`config.mk`:
```
export PLATFORM = asap7
export DESIGN_NAME = kuznechik_arbiter_flat
export DESIGN_NICKNAME = d
export VERILOG_FILES = /design/src/rtl/kuznechik_ctrl_pkg.sv /design/src/rtl/kuznechik_arbiter_if.sv /design/src/rtl/rr_arbiter2.sv /design/src/rtl/kuznechik_arbiter.sv /design/src/flat_wrapper.sv
export SDC_FILE = /design/constraint.sdc
export NUM_CORES = 1
export LEC_CHECK = 0
export ABC_CLOCK_PERIOD_IN_PS = 690
export BUFFER_PORTS_ARGS = -buffer_cell BUFx3_ASAP7_75t_R
export CAP_MARGIN = 20
export CORE_ASPECT_RATIO = 2
export CORE_MARGIN = 1
export CORE_UTILIZATION = 49
export CORNER = BC
export DETAILED_ROUTE_END_ITERATION = 6
export GPL_ROUTABILITY_DRIVEN = 0
export PLACE_DENSITY = 0.82
export SLEW_MARGIN = 20
export SYNTH_ARGS = -nofsm -noshare
export SYNTH_HDL_FRONTEND = slang
export SYNTH_SLANG_ARGS = --single-unit
```
`constraint.sdc`:
```
# times in ps, capacitances in fF
create_clock -name clk_i -period 690 [get_ports clk_i]
set_input_delay 69 -clock clk_i [delete_from_list [all_inputs] [get_ports clk_i]]
set_output_delay 69 -clock clk_i [all_outputs]
set_load 10 [all_outputs]
```
`src/rtl/kuznechik_ctrl_pkg.sv`:
```
// Shared types and constants for the Kuznechik request arbiter.
//   state_t                - arbiter FSM states
//   owner_t                - requester ID (0 or 1)
//   TIMEOUT_CYCLES_DEFAULT - default WAIT budget before a block is aborted
package kuznechik_ctrl_pkg;

  localparam int unsigned TIMEOUT_CYCLES_DEFAULT = 64;

  typedef enum logic [1:0] {
    ST_IDLE,
    ST_ISSUE,
    ST_WAIT,
    ST_RESP
  } state_t;

  typedef logic owner_t;

endpackage

```
`src/rtl/kuznechik_arbiter_if.sv`:
```
// Bundle of requester, response and cipher-core signals around the arbiter.
//   slave  : arbiter side (takes requests, drives responses and the core)
//   master : environment side (requesters, response sinks, cipher core)
interface kuznechik_arbiter_if;

  logic         req0_valid_i;
  logic         req1_valid_i;
  logic         req0_ready_o;
  logic         req1_ready_o;
  logic [127:0] req0_data_i;
  logic [127:0] req1_data_i;
  logic         rsp0_valid_o;
  logic         rsp1_valid_o;
  logic         rsp0_ready_i;
  logic         rsp1_ready_i;
  logic [127:0] rsp_data_o;
  logic         rsp_err_o;
  logic [127:0] core_data_o;
  logic         core_request_o;
  logic         core_ack_o;
  logic         core_resetn_o;
  logic [127:0] core_data_i;
  logic         core_valid_i;
  logic         core_busy_i;
  logic         err_o;

  modport slave (
    input  req0_valid_i, req1_valid_i, req0_data_i, req1_data_i,
    input  rsp0_ready_i, rsp1_ready_i,
    input  core_data_i, core_valid_i, core_busy_i,
    output req0_ready_o, req1_ready_o,
    output rsp0_valid_o, rsp1_valid_o, rsp_data_o, rsp_err_o,
    output core_data_o, core_request_o, core_ack_o, core_resetn_o,
    output err_o
  );

  modport master (
    output req0_valid_i, req1_valid_i, req0_data_i, req1_data_i,
    output rsp0_ready_i, rsp1_ready_i,
    output core_data_i, core_valid_i, core_busy_i,
    input  req0_ready_o, req1_ready_o,
    input  rsp0_valid_o, rsp1_valid_o, rsp_data_o, rsp_err_o,
    input  core_data_o, core_request_o, core_ack_o, core_resetn_o,
    input  err_o
  );

endinterface

```
`src/rtl/rr_arbiter2.sv`:
```
// Two-way round-robin grant.
//   clk, rst   : clock, asynchronous active-high reset (pointer -> requester 0)
//   valid      : per-requester request
//   enable     : grants allowed this cycle
//   advance    : a block finished; move the pointer away from last_owner
//   last_owner : requester that owned the finished block
//   grant      : one-hot (or zero) grant, combinational
module rr_arbiter2
  import kuznechik_ctrl_pkg::*;
(
  input  logic       clk,
  input  logic       rst,
  input  logic [1:0] valid,
  input  logic       enable,
  input  logic       advance,
  input  owner_t     last_owner,
  output logic [1:0] grant
);

  // Pointer names the requester that wins a tie.
  owner_t ptr_q;

  always_ff @(posedge clk or posedge rst) begin
    if (rst) begin
      ptr_q <= '0;
    end else if (advance) begin
      ptr_q <= ~last_owner;
    end
  end

  always_comb begin
    grant = '0;
    if (enable) begin
      if (valid[ptr_q]) begin
        grant[ptr_q] = 1'b1;
      end else if (valid[~ptr_q]) begin
        grant[~ptr_q] = 1'b1;
      end
    end
  end

endmodule

```
`src/rtl/kuznechik_arbiter.sv`:
```
// Shares one Kuznechik cipher core between two requesters.
//   clk_i, rst_i : clock, asynchronous active-high reset
//   bus (slave)  : requester handshakes, per-requester response valid/ready
//                  with shared rsp_data_o/rsp_err_o, cipher-core drive and
//                  return signals, err_o timeout pulse
// One block is in flight at a time: IDLE grants, ISSUE strobes the core,
// WAIT collects the result or aborts on timeout, RESP holds it for the owner.
module kuznechik_arbiter
  import kuznechik_ctrl_pkg::*;
#(
  parameter int unsigned TIMEOUT_CYCLES = TIMEOUT_CYCLES_DEFAULT,
  parameter int unsigned TMR_W          = 8
) (
  input logic                clk_i,
  input logic                rst_i,
  kuznechik_arbiter_if.slave bus
);

  state_t           state_q, state_d;
  owner_t           owner_q;
  logic [127:0]     data_q;
  logic [127:0]     result_q;
  logic [TMR_W-1:0] timer_q;
  logic             err_q;
  logic             resetn_q;
  logic [1:0]       grant;
  logic             grant_en;
  logic             accept;
  logic             rsp_hs;
  logic             timeout;

  // Ready is gated by rst_i so no grant is visible while reset is held.
  assign grant_en = (state_q == ST_IDLE) && !bus.core_busy_i && !rst_i;
  assign accept   = |grant;
  assign rsp_hs   = (state_q == ST_RESP) &&
                    (owner_q ? bus.rsp1_ready_i : bus.rsp0_ready_i);
  // A core result in the last WAIT cycle takes priority over the abort.
  assign timeout  = (state_q == ST_WAIT) && !bus.core_valid_i &&
                    (timer_q == TMR_W'(TIMEOUT_CYCLES - 1));

  rr_arbiter2 u_rr (
    .clk        (clk_i),
    .rst        (rst_i),
    .valid      ({bus.req1_valid_i, bus.req0_valid_i}),
    .enable     (grant_en),
    .advance    (rsp_hs),
    .last_owner (owner_q),
    .grant      (grant)
  );

  always_ff @(posedge clk_i or posedge rst_i) begin
    if (rst_i) begin
      state_q <= ST_IDLE;
    end else begin
      state_q <= state_d;
    end
  end

  always_comb begin
    state_d = state_q;
    unique case (state_q)
      ST_IDLE:  if (accept) state_d = ST_ISSUE;
      ST_ISSUE: state_d = ST_WAIT;
      ST_WAIT:  if (bus.core_valid_i || timeout) state_d = ST_RESP;
      ST_RESP:  if (rsp_hs) state_d = ST_IDLE;
      default:  state_d = ST_IDLE;
    endcase
  end

  always_ff @(posedge clk_i or posedge rst_i) begin
    if (rst_i) begin
      owner_q  <= '0;
      data_q   <= '0;
      result_q <= '0;
      timer_q  <= '0;
      err_q    <= 1'b0;
      resetn_q <= 1'b0;
    end else begin
      resetn_q <= 1'b1;
      if ((state_q == ST_IDLE) && accept) begin
        owner_q <= grant[1];
        data_q  <= grant[1] ? bus.req1_data_i : bus.req0_data_i;
      end
      if (state_q == ST_ISSUE) begin
        timer_q <= '0;
      end
      if (state_q == ST_WAIT) begin
        timer_q <= timer_q + 1'b1;
        if (bus.core_valid_i) begin
          result_q <= bus.core_data_i;
          err_q    <= 1'b0;
        end else if (timeout) begin
          result_q <= '0;
          err_q    <= 1'b1;
        end
      end
    end
  end

  assign bus.req0_ready_o   = grant[0];
  assign bus.req1_ready_o   = grant[1];
  assign bus.rsp0_valid_o   = (state_q == ST_RESP) && !owner_q;
  assign bus.rsp1_valid_o   = (state_q == ST_RESP) && owner_q;
  assign bus.rsp_data_o     = result_q;
  assign bus.rsp_err_o      = (state_q == ST_RESP) && err_q;
  assign bus.core_data_o    = data_q;
  assign bus.core_request_o = (state_q == ST_ISSUE);
  assign bus.core_ack_o     = (state_q == ST_WAIT) && bus.core_valid_i;
  assign bus.core_resetn_o  = resetn_q && !timeout;
  assign bus.err_o          = timeout;

endmodule

```
`src/flat_wrapper.sv`:
```
// flat-port wrapper written by rule: the top's interface ports become plain ports
module kuznechik_arbiter_flat import kuznechik_ctrl_pkg::*;
#(
  parameter int unsigned TIMEOUT_CYCLES = TIMEOUT_CYCLES_DEFAULT,
  parameter int unsigned TMR_W          = 8
)
  (clk_i, rst_i, bus_req0_valid_i, bus_req1_valid_i, bus_req0_data_i, bus_req1_data_i, bus_rsp0_ready_i, bus_rsp1_ready_i, bus_core_data_i, bus_core_valid_i, bus_core_busy_i, bus_req0_ready_o, bus_req1_ready_o, bus_rsp0_valid_o, bus_rsp1_valid_o, bus_rsp_data_o, bus_rsp_err_o, bus_core_data_o, bus_core_request_o, bus_core_ack_o, bus_core_resetn_o, bus_err_o);
  kuznechik_arbiter_if bus_i ();
  input logic clk_i;
  input logic rst_i;
  input wire logic [$bits(bus_i.req0_valid_i)-1:0] bus_req0_valid_i;
  input wire logic [$bits(bus_i.req1_valid_i)-1:0] bus_req1_valid_i;
  input wire logic [$bits(bus_i.req0_data_i)-1:0] bus_req0_data_i;
  input wire logic [$bits(bus_i.req1_data_i)-1:0] bus_req1_data_i;
  input wire logic [$bits(bus_i.rsp0_ready_i)-1:0] bus_rsp0_ready_i;
  input wire logic [$bits(bus_i.rsp1_ready_i)-1:0] bus_rsp1_ready_i;
  input wire logic [$bits(bus_i.core_data_i)-1:0] bus_core_data_i;
  input wire logic [$bits(bus_i.core_valid_i)-1:0] bus_core_valid_i;
  input wire logic [$bits(bus_i.core_busy_i)-1:0] bus_core_busy_i;
  output wire logic [$bits(bus_i.req0_ready_o)-1:0] bus_req0_ready_o;
  output wire logic [$bits(bus_i.req1_ready_o)-1:0] bus_req1_ready_o;
  output wire logic [$bits(bus_i.rsp0_valid_o)-1:0] bus_rsp0_valid_o;
  output wire logic [$bits(bus_i.rsp1_valid_o)-1:0] bus_rsp1_valid_o;
  output wire logic [$bits(bus_i.rsp_data_o)-1:0] bus_rsp_data_o;
  output wire logic [$bits(bus_i.rsp_err_o)-1:0] bus_rsp_err_o;
  output wire logic [$bits(bus_i.core_data_o)-1:0] bus_core_data_o;
  output wire logic [$bits(bus_i.core_request_o)-1:0] bus_core_request_o;
  output wire logic [$bits(bus_i.core_ack_o)-1:0] bus_core_ack_o;
  output wire logic [$bits(bus_i.core_resetn_o)-1:0] bus_core_resetn_o;
  output wire logic [$bits(bus_i.err_o)-1:0] bus_err_o;
  assign bus_i.req0_valid_i = bus_req0_valid_i;
  assign bus_i.req1_valid_i = bus_req1_valid_i;
  assign bus_i.req0_data_i = bus_req0_data_i;
  assign bus_i.req1_data_i = bus_req1_data_i;
  assign bus_i.rsp0_ready_i = bus_rsp0_ready_i;
  assign bus_i.rsp1_ready_i = bus_rsp1_ready_i;
  assign bus_i.core_data_i = bus_core_data_i;
  assign bus_i.core_valid_i = bus_core_valid_i;
  assign bus_i.core_busy_i = bus_core_busy_i;
  assign bus_req0_ready_o = bus_i.req0_ready_o;
  assign bus_req1_ready_o = bus_i.req1_ready_o;
  assign bus_rsp0_valid_o = bus_i.rsp0_valid_o;
  assign bus_rsp1_valid_o = bus_i.rsp1_valid_o;
  assign bus_rsp_data_o = bus_i.rsp_data_o;
  assign bus_rsp_err_o = bus_i.rsp_err_o;
  assign bus_core_data_o = bus_i.core_data_o;
  assign bus_core_request_o = bus_i.core_request_o;
  assign bus_core_ack_o = bus_i.core_ack_o;
  assign bus_core_resetn_o = bus_i.core_resetn_o;
  assign bus_err_o = bus_i.err_o;
  kuznechik_arbiter #(.TIMEOUT_CYCLES(TIMEOUT_CYCLES), .TMR_W(TMR_W)) u_core (.clk_i(clk_i), .rst_i(rst_i), .bus(bus_i));
endmodule
```
== Yosys cells after proc, flatten, opt, wreduce, memory -nomap -nowiden ==
Cells that the tools add are included.
Storage, ports and cells
  bits of input ports: 392
  logic and storage cells: 70
  register bits after elaboration: 270
Operators by class
  muxes and demuxes: 23
  bitwise operators: 2
  reduce and logical (&&, ||, !) cells: 25
  equal/unequal tests: 7
  order comparisons: 4
  add/subtract/negate cells: 1
Operator list (number)
  $mux 128: 3
  $mux 8: 2
  $logic_and 1x1->1: 13
  $mux 2: 6
  $mux 1: 9
  $add 8x1->8 const B: 1
  $eq 8x6->1 const B: 1
  $pmux 2 s4: 1
  $logic_not 1->1: 5
  $eq 2x2->1 const B: 2
  $lt 1x2->1 const B: 2
  $ne 2x1->1 const B: 2
  $reduce_bool 2->1: 2
  $reduce_and 3->1: 1
  $demux 1 s1: 2
  $eq 2x1->1 const B: 1
  $ge 1x1->1 const B: 2
  $logic_not 2->1: 1
  $ne 2x2->1 const B: 1
  $not 1->1: 2
  $reduce_and 2->1: 1
  $reduce_or 2->1: 1
  $logic_or 1x1->1: 1

== Depth between registers and ports, before layout ==
Gate-level depths: netlist of run 1.
  depth in word-level cells: 11
  mapped depth: 7
  mapped depth without buffers: 5

== Modules after synthesis ==
A second synthesis of run 1 with hierarchy kept.
Unflattened totals
  cells, all modules: 1627
  area total of the unflattened synthesis: 223.351 um^2
Modules (own cells, without submodules)
  kuznechik_arbiter: area each 222.316 um^2, cells each 1617, instances 1
  rr_arbiter2: area each 1.035 um^2, cells each 10, instances 1

== Worst setup path after synthesis of run 1 ==
No wires, ideal clock.
  kind: register to output
  from: register u_core.timer_q[0]
  to: output bus_core_resetn_o
  arrival time: 260.1 ps
  slack: 360.9 ps
  path buffers: 1
  stages on the path, launching flop included: 7
  cell sequence: DFFASRHQNx1 OR4x2 OR5x1 OR3x2 BUFx2 INVx1 NOR2x1
Between the ends
  longest elaborated chain between the ends: 4
RTL lines
  start, declared: RTL line kuznechik_arbiter.sv:23  | logic [TMR_W-1:0] timer_q;
  start signal, assigned: RTL line kuznechik_arbiter.sv:88  | timer_q <= timer_q + 1'b1;
  $eq 8x6->1: RTL line kuznechik_arbiter.sv:39  | (timer_q == TMR_W'(TIMEOUT_CYCLES - 1));
  $logic_and 1x1->1: RTL line kuznechik_arbiter.sv:38  | assign timeout = (state_q == ST_WAIT) && !bus.core_valid_i &&
  via bus_err_o: RTL line flat_wrapper.sv:30  | output wire logic [$bits(bus_i.err_o)-1:0] bus_err_o;
  $logic_not 1->1: RTL line kuznechik_arbiter.sv:109  | assign bus.core_resetn_o = resetn_q && !timeout;
  $logic_and 1x1->1: RTL line kuznechik_arbiter.sv:109
  end, declared: RTL line flat_wrapper.sv:29  | output wire logic [$bits(bus_i.core_resetn_o)-1:0] bus_core_resetn_o;
The timed path passes the listed nets, and every way through them passes these cells.

== Worst setup path in the final report of run 1 ==
  from: register u_core.state_q[1]
  to: output bus_core_ack_o
Between the ends
  longest elaborated chain between the ends: 2
RTL lines
  start, declared: RTL line kuznechik_arbiter.sv:19  | state_t state_q, state_d;
  start signal, assigned: RTL line kuznechik_arbiter.sv:55  | state_q <= state_d;
  $eq 2x2->1: RTL line kuznechik_arbiter.sv:108  | assign bus.core_ack_o = (state_q == ST_WAIT) && bus.core_valid_i;
  $logic_and 1x1->1: RTL line kuznechik_arbiter.sv:108
  end, declared: RTL line flat_wrapper.sv:28  | output wire logic [$bits(bus_i.core_ack_o)-1:0] bus_core_ack_o;
Every way passes these cells.

==> results of run 1 <==
==> registers in the layout, indices dropped and copies added, names as in the netlist <==
| name | count |
|---|---|
| u_core.timer_q | 8 |
| u_core.bus.core_data_o | 128 |
| u_core.state_q | 2 |
| u_core.bus.rsp_data_o | 128 |
| u_core.owner_q | 1 |
| u_core.resetn_q | 1 |
| u_core.err_q | 1 |
| u_core.u_rr.ptr_q | 1 |
==> synth_stat cells (2+ instances only) <==
library cell | instances | area (sq um)
NAND2x1 | 7 | 0.612
AO32x1 | 131 | 15.3
NOR2x1 | 264 | 23.1
AO21x1 | 11 | 0.962
INVx1 | 274 | 12.0
BUFx6f | 11 | 1.60
BUFx2 | 92 | 6.71
AND4x1 | 3 | 0.306
OR2x2 | 3 | 0.262
OR4x2 | 2 | 0.233
AO221x1 | 128 | 18.7
OA21x2 | 2 | 0.204
OR3x1 | 2 | 0.175
AND3x1 | 7 | 0.612
DFFASRHQNx1 | 270 | 102
OR5x1 | 2 | 0.233
OA211x2 | 2 | 0.233
AND2x2 | 7 | 0.612
==> metal layers <==
layer,up-vias,wire (um),track usage
M1,5566,-,-
M6,0,0,0
M3,1893,2430,0.252
M4,236,1380,0.113
M5,0,307,0.0453
M7,-,0,0
M2,8169,1590,0.304
==> area by class of cell <==
type | instances | area share
sequential | 270 | 0.395
tie | 271 | 0.0458
multi-input combinational | 578 | 0.241
inverter | 274 | 0.0465
timing repair buffer | 670 | 0.231
clock inverter | 4 | 0.00124
clock buffer | 17 | 0.0166
tap | 202 | 0.0227
==> report_power, final <==
| group | internal, uW | switching [uW] | total, uW |
|---|---|---|---|
| Clock | 176 | 195 | 371 |
| Combinational | 837 | 1540 | 2380 |
| Sequential | 996 | 238 | 1230 |
==> per-stage QoR <==
| stage | power [uW] | cell area [sq um] |
|---|---|---|
| 4_1_cts | 3980 | 258 |
| 6_report | 3980 | 259 |
| 3_3_place_gp | 3600 | 253 |
| 2_1_floorplan | 3000 | 197 |
| 3_5_place_dp | 3620 | 253 |
| 5_1_grt | 4080 | 259 |
==> cell families after synthesis <==
kind of cell / Yosys count / share of synthesized area
xor gates and xnor gates: 1 / 0.000867
buffers and inverters: 377 / 0.110
and+or+nand+nor: 300 / 0.143
other: 1 / 0.000236
AOI/OAI and AO/OA: 277 / 0.193
DFF: 270 / 0.553
==> how the worst max path moves through the flow <==
| stage | from | endpoint | slack [ps] | cells past startpoint |
|---|---|---|---|---|
| floorplan | rst_i | u_core.bus.core_data_o[0] | 106 | 1 |
| global placement | bus_core_valid_i | u_core.bus.rsp_data_o[50] | 362 | 5 |
| detailed placement | bus_core_valid_i | u_core.bus.rsp_data_o[35] | 352 | 5 |
| CTS | u_core.state_q[1] | bus_core_resetn_o | 296 | 6 |
| global route | u_core.state_q[1] | bus_core_resetn_o | 278 | 6 |
| finish | u_core.state_q[1] | bus_core_ack_o | 286 | 3 |
==> impl_metrics.csv, run 1 <==
group,metric,value,unit
layout,synthToLayoutAreaGrowth,39.9,%
min_path,hp-class,"primary input to flip-flop",
critical_path,worstPathArrival,335,ps
synthesis,yosys_warnings,1,
clock_network,cts_buffers,13,
outcome,status,"finished, final reports clean",
timing,worst_slew_pin_slew,232,ps
routing,wl,5710,um
floorplanning,io_pins,657,
place,portBuffers,656,
routing,dr.pass1.iters,5,
clock_network,postCtsSetupBuffers,0,
critical_path,regToRegEndpoint,"u_core.bus.rsp_data_o[39]",
grt,grt_usage,0.142,
timing,setup_viol,0,
power,leakage,0.115,uW
floorplanning,coreArea,373,sq um
critical_path,critical_path.top_delay_family,"buffers and inverters",
critical_path,cpPeakStageDelay,72,ps
synthesis,ys_seq_area_frac,0.553,
clock_network,cts_root_buf,"BUFx8",
synthesis,syn_area_per_cell,0.151,sq um
critical_path,critPathBufInv,2,
min_path,hold_path_end,"u_core.bus.core_data_o[29]",
synthesis,async_reset_ff_frac,1.00,
layout,final_common_cell,"BUFx3",
floorplanning,fp-row-count,101,
power,p_per_area,15400,mW/mm^2
grt,grt_first_pass_wirelength,8380,um
floorplanning,start_util,0.497,
timing,min_period,404,ps
run,max_cap_violations,0,
place,dp.cells,2261,
synthesis,synthFlopType,"DFFASRHQNx1",
timing,finalSetupTns,0,ps
synthesis,synth.distinct_cells,26,
critical_path,path_cells,"INVx1, AND3x4, BUFx3",
layout,most-common-layout-cells,"BUFx3 (663), INVx1 (272), TIEHIx1 (271), DFFASRHQNx1 (270), NOR2x1 (264)",
layout,multi_input_area,62.5,sq um
timing,slew_headroom,0.274,
critical_path,crit_type,"flip-flop to primary output",
grt,grt_max_degree,131,
layout,fin_cells,2286,
layout,drive_gt1_frac,0.343,
critical_path,crit_required,621,ps
layout,seq_area,102,sq um
critical_path,start_kind,"flip-flop",
timing,fin_ws,286,ps
min_path,hold_depth,2,
routing,vias,15900,
clock_network,h-tree-depth,1,
routing,antenna_left,0,
critical_path,r2r_cells,5,
synthesis,netlist_instances,1226,
critical_path,cp_max_fo,63,
routing,drt-initial-drc-count,870,
synthesis,synth_area,185,sq um
timing,drv_slew,0,
clock_network,clk_pin_slew,21,ps
layout,diodes,0,
power,ir_drop,5.61,mV
clock_network,cts_sinks,270,
clock_network,worstSkewPairLatency,63,ps
timing,rsz0062_at_grt,"false",
clock_network,tritoncts,"built",
grt,overflow,0,
critical_path,ff2ff_setup_slack,313,ps
timing,finClkSkew,7.46,ps
routing,wl_per_cell,2.50,um
timing,max_freq,2480,MHz
synthesis,ys_ff_latch,270,
critical_path,worst_path_max_delay_cell,"DFFASRHQNx1",
layout,finalCoreUtilization,0.695,
clock_network,post_cts_resized,0,
floorplanning,die_y,29.5,um
place,dp_slack,352,ps
timing,finalCritPeriodShare,0.585,
floorplanning,die_area,464,sq um
layout,fill_cells,1801,
floorplanning,die_x,15.7,um
clock_network,max-clock-path-buffers,3,
place,place_hpwl,4350,um
critical_path,crit_path_end_kind,"primary output",
grt,grt_pass1_vias,14700,
layout,final_nets,2470,
min_path,min_from,"bus_req0_data_i[29]",
routing,route.detailed.drc,0,
timing,hold_violations,0,
timing,hold_ws,16.7,ps
critical_path,reg2reg_from,"u_core.state_q[1]",
routing,vias_per_cell,6.94,
clock_network,cts_hold_buf,0,
Power figures use the tool's default switching activity.
==> run 2: changes to the inputs <==
Settings changed: ABC_CLOCK_PERIOD_IN_PS 690 to 380.
Clock period 690 ps to 380 ps, I/O delays scaled along.
==> run 2 against run 1 <==
The run now ends with negative hold slack unresolved. Hold slack worse by 23 ps. Final area up 20%. Core utilization is 14 points higher. Clock power rose by 99%. Global-route usage rose by 3.7 points. Cell count increased by 31%. Power rose by 100%. Clock-buffer cell count increased by 3. Sequential cell count unchanged.
==> impl_metrics.csv, run 2 (same netlist as run 1, synthesis figures left out) <==
group,metric,value,unit
critical_path,r2r_cells,5,
timing,finalSetupTns,0,ps
floorplanning,fp-row-count,101,
grt,grt_max_degree,88,
floorplanning,die_area,464,sq um
critical_path,worstPathArrival,298,ps
critical_path,cpPeakStageDelay,73,ps
layout,final_common_cell,"BUFx2",
critical_path,crit_type,"flip-flop to primary output",
layout,final_nets,3190,
power,leakage,0.147,uW
clock_network,cts_root_buf,"BUFx8",
critical_path,critPathBufInv,3,
routing,vias,21400,
routing,wl,8410,um
layout,multi_input_area,62.5,sq um
grt,grt_usage,0.179,
critical_path,crit_required,342,ps
floorplanning,coreArea,373,sq um
clock_network,cts_buffers,14,
routing,drt-initial-drc-count,1032,
timing,rsz0062_at_grt,"false",
critical_path,critical_path.top_delay_family,"buffers and inverters",
power,finalPower,7970,uW
timing,hold_ws,-6.48,ps
timing,hold_violations,6,
critical_path,crit_path_end_kind,"primary output",
outcome,status,"finished, violations left",
clock_network,post_cts_resized,0,
outcome,violations,"negative hold slack",
layout,diodes,0,
routing,m3WireLength,3900,um
critical_path,reg2reg_from,"u_core.state_q[1]",
run,max_cap_violations,0,
clock_network,tritoncts,"built",
layout,synthToLayoutAreaGrowth,68.5,%
place,dp.cells,2273,
timing,finalCritPeriodShare,0.885,
routing,route.detailed.drc,0,
layout,seq_area,102,sq um
timing,finClkSkew,6.47,ps
timing,worst_slew_pin_slew,247,ps
layout,most-common-layout-cells,"BUFx2 (715), BUFx3 (668), INVx1 (272), TIEHIx1 (271), DFFASRHQNx1 (270)",
place,portBuffers,656,
critical_path,cp_max_fo,14,
place,placed_area,255,sq um
grt,grt_first_pass_wirelength,10400,um
floorplanning,die_y,29.5,um
place,place_hpwl,4650,um
critical_path,start_kind,"flip-flop",
clock_network,clk_pin_slew,22,ps
clock_network,h-tree-depth,1,
clock_network,worstSkewPairLatency,64,ps
critical_path,cp.depth,6,
layout,design_area,312,sq um
power,ir_drop,10.2,mV
clock_network,cts_sinks,270,
routing,dr.pass1.iters,5,
clock_network,max-clock-path-buffers,3,
critical_path,ff2ff_setup_slack,73,ps
timing,drv_slew,0,
layout,fin_cells,3006,
routing,wl_m4,1950,um
critical_path,path_cells,"INVx1, NAND2x1, OR3x2, INVx1, NOR2x1, BUFx3",
layout,fill_cells,1131,
min_path,hp-class,"primary input to asynchronous set/reset pin",
floorplanning,die_x,15.7,um
grt,grt_pass1_vias,17600,
clock_network,postCtsSetupBuffers,0,
power,p_per_area,25600,mW/mm^2
routing,antenna_left,0,
timing,max_freq,2970,MHz
critical_path,startpoint,"u_core.state_q[1]",
critical_path,worst_path_max_delay_cell,"DFFASRHQNx1",
floorplanning,start_util,0.497,
floorplanning,io_pins,657,
routing,vias_per_cell,7.12,
grt,overflow,0,
layout,drive_gt1_frac,0.511,
timing,setup_viol,0,
timing,min_period,336,ps
routing,m2Wirelength,2030,um
critical_path,cp_common_cell,"INVx1",
routing,wl_per_cell,2.80,um
timing,slew_headroom,0.229,
[run 2: cell types whose count changed in the layout (fill, tap and decap cells not counted), sizes merged]
cell | before | now
BUF | 687 | 1409
CKINVDC | 0 | 1
INV | 278 | 275
[run 2: layout make-up]
type	count	share of cell area
clock buffers	20	0.0155
inverters	274	0.0387
clock inverters	2	0.00164
flip-flops and latches	270	0.328
well taps	202	0.0189
repair buffers	1389	0.358
tie cells	271	0.0380
multi-input cells	578	0.200
[run 2: repair_timing]
action / 4_1_cts / 5_1_grt
endpoints found under the hold margin: 264 / 165
endpoints found under the setup margin: 0 / 0
hold buffers: 460 / 251
[run 2: routing by layer]
| metal | vias to the layer above | global-route usage | share of wire |
|---|---|---|---|
| M1 | 7006 | - | - |
| M2 | 10500 | 0.367 | 0.24 |
| M3 | 3426 | 0.351 | 0.46 |
| M4 | 447 | 0.110 | 0.23 |
| M5 | 4 | 0.0587 | 0.063 |
| M6 | 0 | 0 | 0 |
| M7 | - | 0 | 0 |
[run 2: tightest hold or removal path, delay by kind of cell]
family | cells | cell delay [ps]
buffers and inverters | 3 | 42
[run 2: power breakdown]
group / switching [uW] / internal (uW) / total, uW
logic: 3080 / 1840 / 4920
registers: 495 / 1810 / 2310
clock network: 382 / 357 / 740
[run 2: final timing paths]
| check | to |
|---|---|
| max | bus_core_resetn_o |
| max in group asynchronous | u_core.bus.rsp_data_o[95] |
| max reg2reg | u_core.bus.rsp_data_o[11] |
| min in group clk_i | u_core.bus.core_data_o[124] |
| min reg2reg | u_core.err_q |
| min | u_core.bus.rsp_data_o[120] |
[run 2: stage by stage]
step	setup WS (ps)	util	hold WS, ps
6_report	43.7	0.837	-6.48
3_5_place_dp	97.9	0.683	40.2
3_3_place_gp	104	0.683	39.7
4_1_cts	51.3	0.788	-13.3
2_1_floorplan	81.9	-	38.1
5_1_grt	35.4	0.837	-4.38
==> run 3: changes to the inputs <==
==> constraint.sdc (replaced) <==
# times in ps, capacitances in fF
create_clock -name clk_i -period 380 [get_ports clk_i]
set_input_delay 19 -clock clk_i [delete_from_list [all_inputs] [get_ports clk_i]]
set_output_delay 19 -clock clk_i [all_outputs]
set_load 10 [all_outputs]
==> run 3 against run 2 <==
The run still ends with negative hold slack unresolved. Final area rose by 7.4%. Die area is the same. Critical path depth is 2 lower. Routed wire length increased by 10%. Register-to-register slack lost 8 ps. Worst setup slack got worse by 6.0 ps. Hold slack worse by 11 ps. Global-route usage is 0.47 points lower. Sequential cell count stayed put. Non-clock buffer count up 310. Via count increased by 11%. Largest cell class unchanged.
==> impl_metrics.csv, run 3 (same netlist as run 1, synthesis figures left out) <==
group,metric,value,unit
grt,grt_pass1_vias,17800,
critical_path,crit_required,361,ps
min_path,hold_path_end,"u_core.bus.core_data_o[78]",
timing,finClkSkew,6.88,ps
critical_path,crit_path_end_kind,"primary output",
power,leakage,0.161,uW
clock_network,post_cts_resized,0,
layout,final_common_cell,"BUFx2",
power,clockPowerShare,0.091,
clock_network,h-tree-depth,1,
clock_network,cts_buffers,14,
routing,vias,23700,
floorplanning,die_area,464,sq um
layout,synthToLayoutAreaGrowth,81.0,%
grt,grt_max_degree,114,
clock_network,cts_root_buf,"BUFx8",
floorplanning,die_y,29.5,um
floorplanning,fp-row-count,101,
critical_path,worstPathArrival,323,ps
min_path,hp-class,"primary input to flip-flop",
routing,route.detailed.drc,0,
place,place_hpwl,4610,um
critical_path,ff2ff_setup_slack,65,ps
outcome,status,"finished, violations left",
layout,seq_area,102,sq um
timing,finalCritPeriodShare,0.901,
place,portBuffers,656,
timing,hold_violations,10,
timing,finalSetupTns,0,ps
power,pwr-share-seq,0.275,
power,combPwrFrac,0.633,
floorplanning,coreArea,373,sq um
power,p_per_area,25200,mW/mm^2
routing,vias_per_cell,7.15,
critical_path,reg2reg_from,"u_core.state_q[1]",
clock_network,tritoncts,"built",
clock_network,cts_sinks,270,
timing,max_freq,2920,MHz
routing,wl,9280,um
power,p_sw,4120,uW
layout,finalCoreUtilization,0.899,
timing,min_period,342,ps
power,internal-power,4320,uW
layout,drive_gt1_frac,0.560,
floorplanning,start_util,0.497,
grt,grt_util_m2,0.349,
floorplanning,io_pins,657,
routing,antenna_left,0,
clock_network,worstSkewPairLatency,65,ps
place,dp_slack,106,ps
clock_network,clk_pin_slew,18,ps
timing,fin_ws,37.7,ps
outcome,violations,"negative hold slack",
min_path,min_from,"bus_req1_data_i[78]",
critical_path,regToRegEndpoint,"u_core.bus.rsp_data_o[43]",
grt,grt_first_pass_wirelength,10100,um
grt,m4_usage,0.110,
run,max_cap_violations,0,
layout,fill_cells,974,
layout,final_nets,3500,
routing,wl_per_cell,2.80,um
routing,dr.pass1.iters,7,
critical_path,cp_max_fo,31,
power,swShare,0.488,
grt,overflow,0,
timing,slew_headroom,0.374,
critical_path,crit_type,"flip-flop to primary output",
layout,diodes,0,
grt,grtUsagem3,0.342,
timing,worst_slew_pin_slew,200,ps
floorplanning,die_x,15.7,um
layout,multi_input_area,62.5,sq um
grt,grt_usage,0.174,
routing,drt-initial-drc-count,995,
clock_network,postCtsSetupBuffers,0,
critical_path,r2r_cells,6,
grt,top_usage_layer,"M2",
clock_network,max-clock-path-buffers,3,
timing,hold_ws,-17.9,ps
min_path,hold_depth,3,
power,ir_drop,11.6,mV
timing,rsz0062_at_grt,"false",
timing,setup_viol,0,
layout,most-common-layout-cells,"BUFx2 (1,018), BUFx3 (674), INVx1 (272), TIEHIx1 (271), DFFASRHQNx1 (270)",
timing,drv_slew,0,
critical_path,start_kind,"flip-flop",
-- run 3: per-stage QoR --
stage / hold WS, ps / power, uW / std cells / instance area (sq um)
2_1_floorplan: 23.5 / 5430 / 1496 / 197
4_1_cts: -32.4 / 7770 / 2763 / 295
3_5_place_dp: 34.9 / 6590 / 2278 / 255
3_3_place_gp: 34.6 / 6550 / 2278 / 255
5_1_grt: -21.4 / 8550 / 3316 / 335
6_report: -17.9 / 8440 / 3316 / 335
-- run 3: layer usage --
| layer | wire (um) | up-vias | share of wire |
|---|---|---|---|
| M2 | 2170 | 11500 | 0.23 |
| M6 | 0 | 2 | 0 |
| M1 | - | 7626 | - |
| M4 | 2240 | 554 | 0.24 |
| M5 | 563 | 2 | 0.061 |
| M7 | 9 | - | 0.00097 |
| M3 | 4300 | 4045 | 0.46 |
-- run 3: worst max-delay path, stage by stage (launching register included) --
cell	delay [ps]
DFFASRHQNx1	71
INVx1	49
AND3x4	53
BUFx3	43
BUFx3	30
-- run 3: power groups by stage --
stage          combinational (uW)  clock, uW  sequential (uW)
6_report                     5350        772             2330
4_1_cts                      4760        759             2250
3_5_place_dp                 4320          0             2260
3_3_place_gp                 4290          0             2260
5_1_grt                      5430        790             2330
2_1_floorplan                3220          0             2210
-- run 3: repair_timing --
item	in CTS	in global routing
hold buffers	463	553
endpoints found under the setup margin	0	0
endpoints found under the hold margin	353	221
-- run 3: cell type report --
| cell class | count | area share |
|---|---|---|
| tie cells | 271 | 0.0354 |
| clock buffers | 21 | 0.0158 |
| well taps | 202 | 0.0176 |
| inverters | 274 | 0.0360 |
| multi-input cells | 578 | 0.187 |
| repair buffers | 1699 | 0.402 |
| flip-flops and latches | 270 | 0.306 |
| clock inverters | 1 | 0.00113 |
-- run 3: worst max path at each step --
| stage | end | cells after the start | start | slack (ps) |
|---|---|---|---|---|
| global placement | u_core.bus.rsp_data_o[28] | 5 | u_core.timer_q[0] | 113 |
| CTS | bus_core_ack_o | 4 | u_core.state_q[1] | 41 |
| global route | bus_core_ack_o | 4 | u_core.state_q[1] | 26 |
| floorplan | bus_core_resetn_o | 6 | u_core.timer_q[0] | 101 |
| detailed placement | u_core.bus.rsp_data_o[44] | 5 | u_core.state_q[1] | 106 |
| finish | bus_core_ack_o | 4 | u_core.state_q[1] | 38 |
